<file path="src/rtl/muldiv_sequencer_pkg.sv">
// Shared constants for the RV32M multiply/divide sequencer: ALU function codes,
// the sequencer state encoding used by core stall logic, and op-class helpers.
package muldiv_sequencer_pkg;

    localparam int FUNC_W = 5;

    localparam logic [FUNC_W-1:0] ALU_MUL    = 5'd10;
    localparam logic [FUNC_W-1:0] ALU_MULH   = 5'd11;
    localparam logic [FUNC_W-1:0] ALU_MULHSU = 5'd12;
    localparam logic [FUNC_W-1:0] ALU_MULHU  = 5'd13;
    localparam logic [FUNC_W-1:0] ALU_DIV    = 5'd14;
    localparam logic [FUNC_W-1:0] ALU_DIVU   = 5'd15;
    localparam logic [FUNC_W-1:0] ALU_REM    = 5'd16;
    localparam logic [FUNC_W-1:0] ALU_REMU   = 5'd17;

    typedef enum logic [2:0] {
        IDLE = 3'd0,
        PREP = 3'd1,
        CALC = 3'd2,
        FIX  = 3'd3,
        DONE = 3'd4
    } md_state_e;

    function automatic logic op_is_known(input logic [FUNC_W-1:0] f);
        return f inside {ALU_MUL, ALU_MULH, ALU_MULHSU, ALU_MULHU,
                         ALU_DIV, ALU_DIVU, ALU_REM, ALU_REMU};
    endfunction

    function automatic logic op_is_div(input logic [FUNC_W-1:0] f);
        return f inside {ALU_DIV, ALU_DIVU, ALU_REM, ALU_REMU};
    endfunction

    function automatic logic op_is_rem(input logic [FUNC_W-1:0] f);
        return f inside {ALU_REM, ALU_REMU};
    endfunction

    function automatic logic op_a_signed(input logic [FUNC_W-1:0] f);
        return f inside {ALU_MUL, ALU_MULH, ALU_MULHSU, ALU_DIV, ALU_REM};
    endfunction

    function automatic logic op_b_signed(input logic [FUNC_W-1:0] f);
        return f inside {ALU_MUL, ALU_MULH, ALU_DIV, ALU_REM};
    endfunction

endpackage

</file>
<file path="src/rtl/muldiv_sequencer_step.sv">
// One iteration of the shared datapath on {acc, shreg}: a radix-2 shift-add
// multiply step (LSB-first multiplier in shreg) or a restoring divide step
// (dividend shifts out of shreg, quotient bits shift in).
module muldiv_sequencer_step #(
    parameter int XLEN = 32
) (
    input  logic            is_div_i,
    input  logic [XLEN-1:0] acc_i,
    input  logic [XLEN-1:0] shreg_i,
    input  logic [XLEN-1:0] operand_i,
    output logic [XLEN-1:0] acc_o,
    output logic [XLEN-1:0] shreg_o
);

    logic [XLEN:0]   sum;
    logic [XLEN:0]   shifted;
    logic [XLEN-1:0] diff;

    // Single add/shift or compare/subtract step; the carry of the add and the
    // bit shifted out of acc are kept in the extra top bit.
    always_comb begin
        acc_o   = acc_i;
        shreg_o = shreg_i;
        sum     = '0;
        shifted = '0;
        diff    = '0;
        if (is_div_i) begin
            shifted = {acc_i, shreg_i[XLEN-1]};
            diff    = shifted[XLEN-1:0] - operand_i;
            if (shifted >= {1'b0, operand_i}) begin
                acc_o   = diff;
                shreg_o = {shreg_i[XLEN-2:0], 1'b1};
            end else begin
                acc_o   = shifted[XLEN-1:0];
                shreg_o = {shreg_i[XLEN-2:0], 1'b0};
            end
        end else begin
            sum     = {1'b0, acc_i} + (shreg_i[0] ? {1'b0, operand_i} : {(XLEN+1){1'b0}});
            acc_o   = sum[XLEN:1];
            shreg_o = {sum[0], shreg_i[XLEN-1:1]};
        end
    end

endmodule

</file>
<file path="src/rtl/muldiv_sequencer.sv">
// Multi-cycle RV32M controller: works on operand magnitudes for XLEN steps of
// the shared step datapath, then applies the result sign and picks the output.
// Divide-by-zero, signed overflow and unknown codes short-cut straight to DONE.
module muldiv_sequencer
    import muldiv_sequencer_pkg::*;
#(
    parameter int XLEN = 32
) (
    input  logic              clock,
    input  logic              reset,
    input  logic              flush,
    input  logic              req_valid,
    output logic              req_ready,
    input  logic [FUNC_W-1:0] req_function,
    input  logic [XLEN-1:0]   req_operand_a,
    input  logic [XLEN-1:0]   req_operand_b,
    output logic              resp_valid,
    input  logic              resp_ready,
    output logic [XLEN-1:0]   resp_result
);

    localparam int CNT_W = $clog2(XLEN + 1);
    localparam logic [XLEN-1:0] MIN_NEG = {1'b1, {(XLEN-1){1'b0}}};

    md_state_e         state_q, state_d;
    logic [CNT_W-1:0]  count_q, count_d;
    logic [FUNC_W-1:0] func_q, func_d;
    logic [XLEN-1:0]   a_q, a_d, b_q, b_d;
    logic [XLEN-1:0]   acc_q, acc_d, shreg_q, shreg_d, op_q, op_d;
    logic [XLEN-1:0]   result_q, result_d;
    logic              neg_q, neg_d;

    logic              sign_a, sign_b;
    logic [XLEN-1:0]   mag_a, mag_b;
    logic [2*XLEN-1:0] prod;
    logic [XLEN-1:0]   step_acc, step_shreg;

    muldiv_sequencer_step #(.XLEN(XLEN)) u_step (
        .is_div_i  (op_is_div(func_q)),
        .acc_i     (acc_q),
        .shreg_i   (shreg_q),
        .operand_i (op_q),
        .acc_o     (step_acc),
        .shreg_o   (step_shreg)
    );

    assign req_ready   = (state_q == IDLE);
    assign resp_valid  = (state_q == DONE);
    assign resp_result = result_q;

    // State, counter and datapath registers; reset discards any op in flight.
    always_ff @(posedge clock) begin
        if (!reset) begin
            state_q  <= IDLE;
            count_q  <= '0;
            func_q   <= '0;
            a_q      <= '0;
            b_q      <= '0;
            acc_q    <= '0;
            shreg_q  <= '0;
            op_q     <= '0;
            result_q <= '0;
            neg_q    <= 1'b0;
        end else begin
            state_q  <= state_d;
            count_q  <= count_d;
            func_q   <= func_d;
            a_q      <= a_d;
            b_q      <= b_d;
            acc_q    <= acc_d;
            shreg_q  <= shreg_d;
            op_q     <= op_d;
            result_q <= result_d;
            neg_q    <= neg_d;
        end
    end

    // Next-state logic: accept, magnitude prep and special cases, iteration,
    // sign fixup and result hold; flush overrides everything outside IDLE.
    always_comb begin
        state_d  = state_q;
        count_d  = count_q;
        func_d   = func_q;
        a_d      = a_q;
        b_d      = b_q;
        acc_d    = acc_q;
        shreg_d  = shreg_q;
        op_d     = op_q;
        result_d = result_q;
        neg_d    = neg_q;

        sign_a = a_q[XLEN-1] & op_a_signed(func_q);
        sign_b = b_q[XLEN-1] & op_b_signed(func_q);
        mag_a  = sign_a ? -a_q : a_q;
        mag_b  = sign_b ? -b_q : b_q;
        prod   = neg_q ? -{acc_q, shreg_q} : {acc_q, shreg_q};

        case (state_q)
            IDLE: begin
                if (req_valid && !flush) begin
                    func_d  = req_function;
                    a_d     = req_operand_a;
                    b_d     = req_operand_b;
                    state_d = PREP;
                end
            end
            PREP: begin
                if (!op_is_known(func_q)) begin
                    result_d = '0;
                    state_d  = DONE;
                end else if (op_is_div(func_q) && (b_q == '0)) begin
                    result_d = op_is_rem(func_q) ? a_q : '1;
                    state_d  = DONE;
                end else if (op_is_div(func_q) && op_a_signed(func_q)
                             && (a_q == MIN_NEG) && (b_q == '1)) begin
                    result_d = op_is_rem(func_q) ? '0 : MIN_NEG;
                    state_d  = DONE;
                end else begin
                    acc_d   = '0;
                    count_d = CNT_W'(XLEN);
                    neg_d   = op_is_rem(func_q) ? sign_a : (sign_a ^ sign_b);
                    if (op_is_div(func_q)) begin
                        op_d    = mag_b;
                        shreg_d = mag_a;
                    end else begin
                        op_d    = mag_a;
                        shreg_d = mag_b;
                    end
                    state_d = CALC;
                end
            end
            CALC: begin
                acc_d   = step_acc;
                shreg_d = step_shreg;
                count_d = count_q - 1'b1;
                if (count_q == CNT_W'(1)) begin
                    state_d = FIX;
                end
            end
            FIX: begin
                if (op_is_rem(func_q)) begin
                    result_d = neg_q ? -acc_q : acc_q;
                end else if (op_is_div(func_q)) begin
                    result_d = neg_q ? -shreg_q : shreg_q;
                end else if (func_q == ALU_MUL) begin
                    result_d = prod[XLEN-1:0];
                end else begin
                    result_d = prod[2*XLEN-1:XLEN];
                end
                state_d = DONE;
            end
            DONE: begin
                if (resp_ready) begin
                    state_d = IDLE;
                end
            end
            default: begin
                state_d = IDLE;
            end
        endcase

        if (flush && (state_q != IDLE)) begin
            state_d = IDLE;
        end
    end

    // Unknown function codes are a caller bug; flag them in simulation.
    known_func_a: assert property (@(posedge clock) disable iff (!reset)
        (req_valid && req_ready && !flush) |-> op_is_known(req_function));

endmodule
</file>
<file path="config.mk">
export PLATFORM = ihp-sg13g2
export DESIGN_NAME = muldiv_sequencer
export DESIGN_NICKNAME = d
export VERILOG_FILES = /design/src/rtl/muldiv_sequencer_pkg.sv /design/src/rtl/muldiv_sequencer_step.sv /design/src/rtl/muldiv_sequencer.sv
export SDC_FILE = /design/constraint.sdc
export NUM_CORES = 1
export LEC_CHECK = 0
export ABC_CLOCK_PERIOD_IN_PS = 3800
export BUFFER_PORTS_ARGS = -buffer_cell sg13g2_buf_4
export CORE_MARGIN = 22
export CORE_UTILIZATION = 45
export DETAILED_ROUTE_END_ITERATION = 12
export GPL_TIMING_DRIVEN = 0
export PLACE_DENSITY = 0.65
export RECOVER_POWER = 25
export SKIP_LAST_GASP = 1
export SYNTH_ARGS = -nofsm -noshare
export SYNTH_HDL_FRONTEND = slang
export SYNTH_SLANG_ARGS = --single-unit
</file>
<file path="constraint.sdc">
create_clock -name clock -period 3.8 [get_ports clock]
set_input_delay 0.19 -clock clock [delete_from_list [all_inputs] [get_ports clock]]
set_output_delay 0.19 -clock clock [all_outputs]
set_load 0.05 [all_outputs]
</file>
After elaboration in Yosys (flattened, before gate mapping)
Index checks and enable logic that the tools add are counted.
{ "op_classes": {"bitwise": 6, "addsub": 8, "reduce_logical": 23, "mux": 41, "magnitude_cmp": 1, "eq_ne": 22} }
{ "ops": {"columns": ["operator", "n"], "rows": [
  ["2-to-1 mux 32 bit", 24],
  ["case mux 32 bit (2 select lines)", 3],
  ["negation 32 bit", 4],
  ["equality test 32 bit (second input constant)", 2],
  ["2-to-1 mux 64 bit", 1],
  ["negation 64 bit", 1],
  ["adder 32 x 33 -> 33 bit", 1],
  [">= comparator 33 x 32 -> 1 bit", 1],
  ["logical NOT 32 bit", 1],
  ["subtractor 32 bit", 1],
  ["equality test 5 x 4 -> 1 bit (second input constant)", 6],
  ["2-to-1 mux 3 bit", 6],
  ["2-to-1 mux 6 bit", 3],
  ["case mux 3 bit (5 select lines)", 1],
  ["case mux 6 bit (2 select lines)", 1],
  ["equality test 5 bit (second input constant)", 2],
  ["inequality test 2 bit (second input constant)", 4],
  ["AND reduction 4 bit", 2],
  ["nonzero test 4 bit", 2],
  ["nonzero test 8 bit", 1],
  ["equality test 3 x 2 -> 1 bit (second input constant)", 2],
  ["equality test 6 x 1 -> 1 bit (second input constant)", 1],
  ["logical AND 1 bit", 6],
  ["nonzero test 2 bit", 3],
  ["16 further kinds", 22]
]} }
{ "totals": {"input_bits": 74, "output_inout_bits": 34, "word_cells": 111, "regBits": 207} }

Logic depth before layout (Yosys ltp)
Gate-level depths: netlist of run 1.
{ "depth": {"depth_word": 9, "depth_mapped": 23, "mapped_depth_nobuf": 14} }

Hierarchy
A second synthesis of run 1 with hierarchy kept.
{ "unflattened": {"cells_unflattened": 2834, "hier_area_um2": 37346.0} }
{ "by_module_without_submodules": {"columns": ["mod", "cells_each", "seq_area_each_um2", "instances", "area_per_inst_um2"], "rows": [
  ["muldiv_sequencer", 1872, 10140.7, 1, 27643.3],
  ["muldiv_sequencer_step", 962, 0.0, 1, 9702.7]
]} }

Worst setup path after synthesis of run 1
No wires, ideal clock.
{ "synth_path": {"kind": "reg-to-reg", "start": "register a_q[0]", "end": "register result_q[31] (netlist: resp_result[31])", "setup_ns": 0.128, "n_path_buf": 10, "t_arrival_ns": 2.555, "required_time_ns": 3.672, "slack_ns": 1.117, "period_less_slack_ns": 2.683, "path_stages_with_launch": 23, "path_cell_list": "dfrbpq_1 buf_8 or4_1 buf_4 nor4_2 nand4_1 or4_1 buf_4 or4_1 buf_4 or4_1 buf_4 nor4_2 nor2b_2 a21o_2 buf_8 buf_16 and2_1 buf_4 buf_16 buf_16 nor2_1 nor3_2"} }
{ "synth_between": {"elab_chain_len": 5} }
{ "synth_rtl": {"columns": ["element", "line", "source"], "rows": [
  ["from (decl)", "muldiv_sequencer.sv:28", "logic [XLEN-1:0] a_q, a_d, b_q, b_d;"],
  ["from (signal assigned)", "muldiv_sequencer.sv:57", "a_q <= '0;"],
  ["from (signal assigned)", "muldiv_sequencer.sv:68", "a_q <= a_d;"],
  ["equality test 32 bit", "muldiv_sequencer.sv:115", "&& (a_q == MIN_NEG) && (b_q == '1)) begin"],
  ["logical AND 1 bit (2 in a row)", "muldiv_sequencer.sv:115", null],
  ["inequality test 4 bit (no line)", null, null],
  ["AND reduction 2 bit (no line)", null, null],
  ["to (signal assigned)", "muldiv_sequencer.sv:73", "result_q <= result_d;"],
  ["to (decl)", "muldiv_sequencer.sv:30", "logic [XLEN-1:0] result_q, result_d;"]
]} }
No other way between the ends.
A chain may end at the register's enable or synchronous reset.

Final worst setup path of run 1
{ "layout_path": {"start": "register shreg_q[0]", "end": "register result_q[0] (netlist: resp_result[0])"} }
{ "layout_between": {"elab_chain_len": 6, "word_cells_on_any_way": 8, "cone_classes": "add/sub: 2; mux: 6"} }
{ "layout_rtl": {"columns": ["element", "line", "source"], "rows": [
  ["from (decl)", "muldiv_sequencer.sv:29", "logic [XLEN-1:0] acc_q, acc_d, shreg_q, shreg_d, op_q, op_d;"],
  ["from (signal assigned)", "muldiv_sequencer.sv:71", "shreg_q <= shreg_d;"],
  ["negation 64 bit", "muldiv_sequencer.sv:96", "prod = neg_q ? -{acc_q, shreg_q} : {acc_q, shreg_q};"],
  ["2-to-1 mux 64 bit", "muldiv_sequencer.sv:96", null],
  ["2-to-1 mux 32 bit", "muldiv_sequencer.sv:145", "end else if (func_q == ALU_MUL) begin"],
  ["2-to-1 mux 32 bit *", "muldiv_sequencer.sv:143", "end else if (op_is_div(func_q)) begin"],
  ["2-to-1 mux 32 bit *", "muldiv_sequencer.sv:141", "if (op_is_rem(func_q)) begin"],
  ["case mux 32 bit (2 select lines) *", "muldiv_sequencer.sv:98", "case (state_q)"]
]} }
Every way passes the cells marked *; elsewhere a longest branch is shown, timed or not.

==> impl_metrics.env, run 1 <==
export IMPL_status="completed"
export IMPL_worstPathArrival_ps=3750
export IMPL_p_leak_uw=2.45
export IMPL_antennaDiodeCount=0
export IMPL_synthDominantAreaCellType="dfrbpq_1"
export IMPL_grt_ovfl_total=0
export IMPL_p_per_area_nw_per_um2=141
export IMPL_fmax_mhz=276
export IMPL_num_tap_cells=0
export IMPL_final_antenna_net_count=0
export IMPL_crit_chain="buf_4, buf_4, buf_1, buf_4, buf_1, buf_4, buf_2, buf_1, buf_2, buf_1, buf_1, buf_1, buf_2, buf_2, buf_4, buf_2, buf_4, o21ai_1, a21oi_1, a21oi_1, a21oi_1"
export IMPL_final_setup_violation_count=0
export IMPL_cp_depth=21
export IMPL_relSlewSlack_pct=68.5
export IMPL_mostFrequentLayoutCells="buf_1 (455), nor2_1 (257), o21ai_1 (253)"
export IMPL_initial_core_util_pct=45.4
export IMPL_max_cap_viol_count=0
export IMPL_critPathTopFamily="buffers and inverters"
export IMPL_detail_route_wl_per_cell_um=33.7
export IMPL_min_period_over_period_pct=95.3
export IMPL_syn_avg_cell_area_um2=13.4
export IMPL_grt_pass1_vias=19700
export IMPL_worst_hold_class="input pin to flop"
export IMPL_gr_usage_metal2_pct=30.3
export IMPL_seqCellArea_um2=10100
export IMPL_hold_buffer_count_at_cts=0
export IMPL_crit_type="flop to flop"
export IMPL_groute_layer_metal3_usage_pct=20.7
export IMPL_synth_yosys_warnings=1
export IMPL_die_width_um=322
export IMPL_detailedPlacementHpwl_mm=87.9
export IMPL_seq_area_frac_synth_pct=29.2
export IMPL_tritoncts_num_buffers=31
export IMPL_busiest_layer="Metal2"
export IMPL_setup_repair_after_global_routing_missed_its_margin="false"
export IMPL_postSynthRegisterBits=207
export IMPL_fanout_violations=0
export IMPL_post_synthesis_cell_area_um2=34700
export IMPL_drt_wl_total_mm=106
export IMPL_finalWeightedCongestion=0.585
export IMPL_metal4_capacity_usage_during_global_routing_pct=2.57
export IMPL_drive_above_1_share_pct=8.31
export IMPL_drt_iter0_markers=1825
export IMPL_placedInstanceArea_um2=39100
export IMPL_synth_lib_cells_used_distinct=40
export IMPL_cp_num_buf_inv=17
export IMPL_ys_top_cells_by_area="dfrbpq_1 (29%), xnor2_1 (6.8%), o21ai_1 (6.6%), a21oi_1 (5.9%), nor2_1 (5.4%)"
export IMPL_layout_core_utilization_pct=52.8
export IMPL_whs_path_depth=3
export IMPL_most_common_cell_after_layout_fill_and_taps_aside="buf_1"
export IMPL_critPathMaxFanout=8
export IMPL_vias_cell=6.54
export IMPL_io_pin_count=108
export IMPL_netlist_instances=2597
export IMPL_clockRootBuffer="buf_16"
export IMPL_report_final_hold_viol_count=0
export IMPL_die_height_um=322
export IMPL_slew_viol_final=0
export IMPL_tritoncts_num_sinks=207
export IMPL_core_region_area_um2=76600
export IMPL_stdcell_area_um2=40400
export IMPL_placementRows=73
export IMPL_grt_util_all_layers_pct=13.1
export IMPL_clock_tree_htree_level_count=2
export IMPL_via_count=20500
export IMPL_worst_setup_path_start_kind="flop"
export IMPL_clk_latency_ps=260
export IMPL_detail_route_drc_violations=0
export IMPL_multiInputGateArea_um2=20500
export IMPL_cp_required_ps=3930
export IMPL_port_buffer_count=106
export IMPL_grt_pass1_wl_mm=153
export IMPL_post_route_min_period_ps=3620
export IMPL_clock_tree_from_tritoncts="built"
export IMPL_drt_pre_antenna_iters=5
export IMPL_synthDominantCellAreaShare_pct=29.2
export IMPL_design_die_area_um2=104000
export IMPL_clk_path_buf_depth=3
export IMPL_r2r_worst_path_cells=21
export IMPL_vdd_drop_max_v=0.00552
export IMPL_antenna_found_initial=0
export IMPL_area_overhead_of_the_layout_relative_to_synthesis_pct=16.4
export IMPL_fin_skew_ps=9.64
export IMPL_synth_ff_type="dfrbpq_1"
export IMPL_worst_pin_slew_ps=789
export IMPL_critical_path_max_stage_delay_ps=210
export IMPL_critical_path_slowest_cell="buf_1"
export IMPL_pin_count_of_the_biggest_net_entering_global_routing=9
export IMPL_num_fill_cells=4552
export IMPL_final_nets=3201
export IMPL_clkTransAtPathRegs_ps=30
export IMPL_critical_path_endpoint_type="flop"
through the flow:
stage                     cells  hold slack (ps)  TNS (ps)  setup WS [ps]  total power (µW)
final                      3128              166         0            177              5680
after global routing       3128              133         0           6.13              5830
after CTS                  3126              119         0           11.6              5700
after detailed placement   3092              313     -8190           -537              3730
after global placement     2909              304         0            552              3690
after floorplan            2803              288         0           1120              3510
cell usage after synthesis, types with 17 or more instances:
| master | instances |
|---|---|
| or4_1 | 19 |
| and2_1 | 103 |
| or2_1 | 23 |
| xnor2_1 | 163 |
| inv_1 | 90 |
| nand4_1 | 24 |
| nand2_1 | 205 |
| a21o_1 | 25 |
| xor2_1 | 62 |
| dfrbpq_1 | 207 |
| o21ai_1 | 253 |
| buf_1 | 252 |
| nor2b_1 | 41 |
| nor4_1 | 17 |
| a22oi_1 | 64 |
| nor2_1 | 257 |
| a221oi_1 | 37 |
| nor3_1 | 85 |
| nand3_1 | 49 |
| mux2_1 | 102 |
| a21oi_1 | 227 |
| buf_2 | 50 |
| mux4_1 | 26 |
| buf_4 | 43 |
| or3_1 | 18 |
| nand2b_1 | 84 |
per-layer routing:
layer   routed length, µm  share of wire, %
Metal4              12000                11
Metal2              47300                45
Metal3              45700                43
Metal5                576              0.55
power breakdown:
part / switching, µW / internal, µW
Combinational: 373 / 285
Sequential: 17.7 / 3030
Clock: 709 / 1260
Total: 1100 / 4580
registers in the layout, indices dropped and copies added, names as in the netlist:
name and count:
a_q 32, acc_q 32, b_q 32, count_q 6, func_q 5, neg_q 1
op_q 32, resp_result 32, shreg_q 32, state_q 3
cell families after synthesis:
family	after synthesis	share of synthesized area (%)
AOI/OAI and AO/OA	617	17.5
buffers and inverters	457	11.7
other	1	0.0209
DFF	207	29.2
muxes	128	8.18
xor gates and xnor gates	225	9.41
and+or+nand+nor	962	24.0
worst reg2reg max path, delay by kind of cell, from the launching register on:
family	cells	stage delay, ps
buffers and inverters	17	2820
AO/OA/AOI/OAI	4	480
flip-flops	1	170
final timing paths:
check	from	to	slack (ps)
worst max register to register	shreg_q[0]	resp_result[0]	180
worst min-delay path	resp_ready	state_q[2]	170
worst max-delay path	shreg_q[0]	resp_result[0]	180
worst min register to register	resp_result[11]	resp_result[11]	320
what timing repair did:
| item | in CTS | in global routing |
|---|---|---|
| pin swaps | 0 | 3 |
| endpoints found under the setup margin | 35 | 45 |
| resized for setup | 11 | 7 |
| setup buffers | 0 | 2 |
area by class of cell:
| type | instances | share of cell area, % |
|---|---|---|
| clock buffer | 33 | 3.70 |
| inverter | 91 | 1.23 |
| timing repair buffer | 291 | 6.64 |
| buffer | 366 | 8.81 |
| multi-input combinational | 1932 | 50.8 |
| tie | 207 | 3.72 |
| clock inverter | 1 | 0.0135 |
| sequential | 207 | 25.1 |
(Power assumes the default switching activity.)
==> run 2: changes to the inputs <==
CELL_PAD_IN_SITES_DETAIL_PLACEMENT = 0   (was not set)
CELL_PAD_IN_SITES_GLOBAL_PLACEMENT = 2   (was not set)
CORE_UTILIZATION = 41   (was 45)
PLACE_DENSITY = 0.87   (was 0.65)
==> run 2 against run 1 <==
Effect of this change: critical path depth unchanged; hold slack got worse by 16 ps; global-route usage decreased by 0.44 points; core utilization decreased by 4.3 points; clock skew increased by 3.6 ps; non-clock buffer count increased by 4.
==> impl_metrics.env, run 2 (synthesis gave the netlist of run 1 again) <==
export IMPL_status="completed"
export IMPL_cp_required_ps=3940
export IMPL_grt_ovfl_total=0
export IMPL_timing_setup_tns_ps=0
export IMPL_report_final_hold_viol_count=0
export IMPL_worstPathArrival_ps=3730
export IMPL_layout_core_utilization_pct=48.5
export IMPL_regToRegSetupSlack_ps=210
export IMPL_r2r_worst_path_cells=21
export IMPL_critPathMaxFanout=8
export IMPL_grt_pass1_vias=19400
export IMPL_stdcell_area_um2=40500
export IMPL_most_common_cell_after_layout_fill_and_taps_aside="buf_1"
export IMPL_critical_path_reg2reg_endpoint="resp_result[0]"
export IMPL_fin_skew_ps=13.2
export IMPL_crit_chain="buf_4, buf_4, buf_1, buf_4, buf_2, buf_4, buf_2, buf_1, buf_2, buf_1, buf_2, buf_1, buf_4, buf_1, buf_4, buf_2, buf_4, o21ai_1, a21oi_1, a21oi_2, a21oi_1"
export IMPL_relSlewSlack_pct=69.7
export IMPL_clk_latency_ps=270
export IMPL_antennaDiodeCount=0
export IMPL_final_setup_violation_count=0
export IMPL_p_per_area_nw_per_um2=141
export IMPL_design_die_area_um2=112000
export IMPL_tritoncts_num_buffers=31
export IMPL_report_power_total_uw=5720
export IMPL_critical_path_endpoint_type="flop"
export IMPL_launch_point_of_the_worst_hold_path="resp_ready"
export IMPL_critPathMostFrequentCell="buf_4"
export IMPL_hold_buffer_count_at_cts=0
export IMPL_port_buffer_count=106
export IMPL_clockRootBuffer="buf_16"
export IMPL_cp_num_buf_inv=17
export IMPL_final_antenna_net_count=0
export IMPL_detail_route_wl_per_cell_um=35.3
export IMPL_core_region_area_um2=83600
export IMPL_vdd_drop_max_v=0.00316
export IMPL_pin_count_of_the_biggest_net_entering_global_routing=9
export IMPL_initial_core_util_pct=41.6
export IMPL_detail_route_drc_violations=0
export IMPL_critical_path_max_stage_delay_ps=210
export IMPL_finalWeightedCongestion=0.548
export IMPL_final_nets=3205
export IMPL_drive_above_1_share_pct=8.62
export IMPL_critPathTopFamily="buffers and inverters"
export IMPL_post_route_min_period_ps=3590
export IMPL_clock_tree_htree_level_count=2
export IMPL_io_pin_count=108
export IMPL_whs_path_depth=3
export IMPL_fanout_violations=0
export IMPL_fmax_mhz=279
export IMPL_drt_wl_total_mm=111
export IMPL_num_tap_cells=0
export IMPL_vias_cell=6.40
export IMPL_die_width_um=335
export IMPL_p_leak_uw=2.87
export IMPL_antenna_found_initial=0
export IMPL_crit_type="flop to flop"
export IMPL_clock_tree_from_tritoncts="built"
export IMPL_grt_pass1_wl_mm=157
export IMPL_mostFrequentLayoutCells="buf_1 (455), nor2_1 (257), o21ai_1 (253)"
export IMPL_setup_repair_after_global_routing_missed_its_margin="false"
export IMPL_placementRows=76
export IMPL_num_fill_cells=5200
export IMPL_hold_end="state_q[2]"
export IMPL_placedInstanceArea_um2=39100
export IMPL_max_cap_viol_count=0
export IMPL_die_height_um=335
export IMPL_drt_iter0_markers=1410
export IMPL_clk_path_buf_depth=3
export IMPL_slew_viol_final=0
export IMPL_clkTransAtPathRegs_ps=30
export IMPL_worst_hold_class="input pin to flop"
export IMPL_detailedPlacementHpwl_mm=92.5
export IMPL_via_count=20100
export IMPL_area_overhead_of_the_layout_relative_to_synthesis_pct=16.6
export IMPL_regToRegStartpoint="shreg_q[0]"
export IMPL_worst_setup_path_start_kind="flop"
export IMPL_grt_util_all_layers_pct=12.6
export IMPL_critical_path_slowest_cell="buf_1"
export IMPL_worst_pin_slew_ps=760
export IMPL_drt_pre_antenna_iters=5
export IMPL_min_period_over_period_pct=94.4
export IMPL_tritoncts_num_sinks=207
## run 2: metrics by stage
stage / worst slack (ps) / std cells / hold slack, ps
after CTS: -96.2 / 3126 / 103
after global routing: 20.4 / 3132 / 109
after detailed placement: -776 / 3092 / 306
after floorplan: 1120 / 2803 / 288
after global placement: 460 / 2909 / 303
final: 211 / 3132 / 150
## run 2: cell type report
class | instances | area (µm²) | share of cell area, %
clock inverter | 1 | 5.44 | 0.0134
clock buffer | 33 | 1500 | 3.70
inverter | 91 | 497 | 1.23
multi-input combinational | 1932 | 20600 | 50.8
timing repair buffer | 295 | 2730 | 6.74
buffer | 366 | 3560 | 8.79
tie | 207 | 1500 | 3.71
sequential | 207 | 10100 | 25.0
## run 2: repair_timing
| item | CTS | global route |
|---|---|---|
| setup buffers | 0 | 6 |
| setup endpoints to repair | 38 | 48 |
| pin swaps | 0 | 3 |
| gates resized for setup | 12 | 17 |
## run 2: worst min-delay path: stages
cell and delay [ps]:
buf_4 60, nand2b_1 70, a21oi_1 60
## run 2: routing by layer
layer   global-route usage, %  routed length (µm)  vias up
Metal1                      -                   -     9771
Metal2                   30.6               52600     9380
Metal3                   19.9               48600      892
Metal4                   1.32                9180       15
Metal5                      0                 185        -
## run 2: worst max path at each step
stage | start | endpoint | depth (start not counted)
detailed placement | shreg_q[0] | resp_result[0] | 21
floorplan | a_q[0] | resp_result[31] | 22
global route | a_q[0] | acc_q[13] | 25
global placement | op_q[21] | acc_q[26] | 20
finish | shreg_q[0] | resp_result[0] | 21
CTS | shreg_q[0] | resp_result[0] | 21
## run 2: power by group
group / total [µW] / switching (µW) / internal (µW)
clock network: 2000 / 729 / 1260
registers: 3050 / 19.3 / 3030
logic: 669 / 381 / 288
total: 5720 / 1130 / 4580
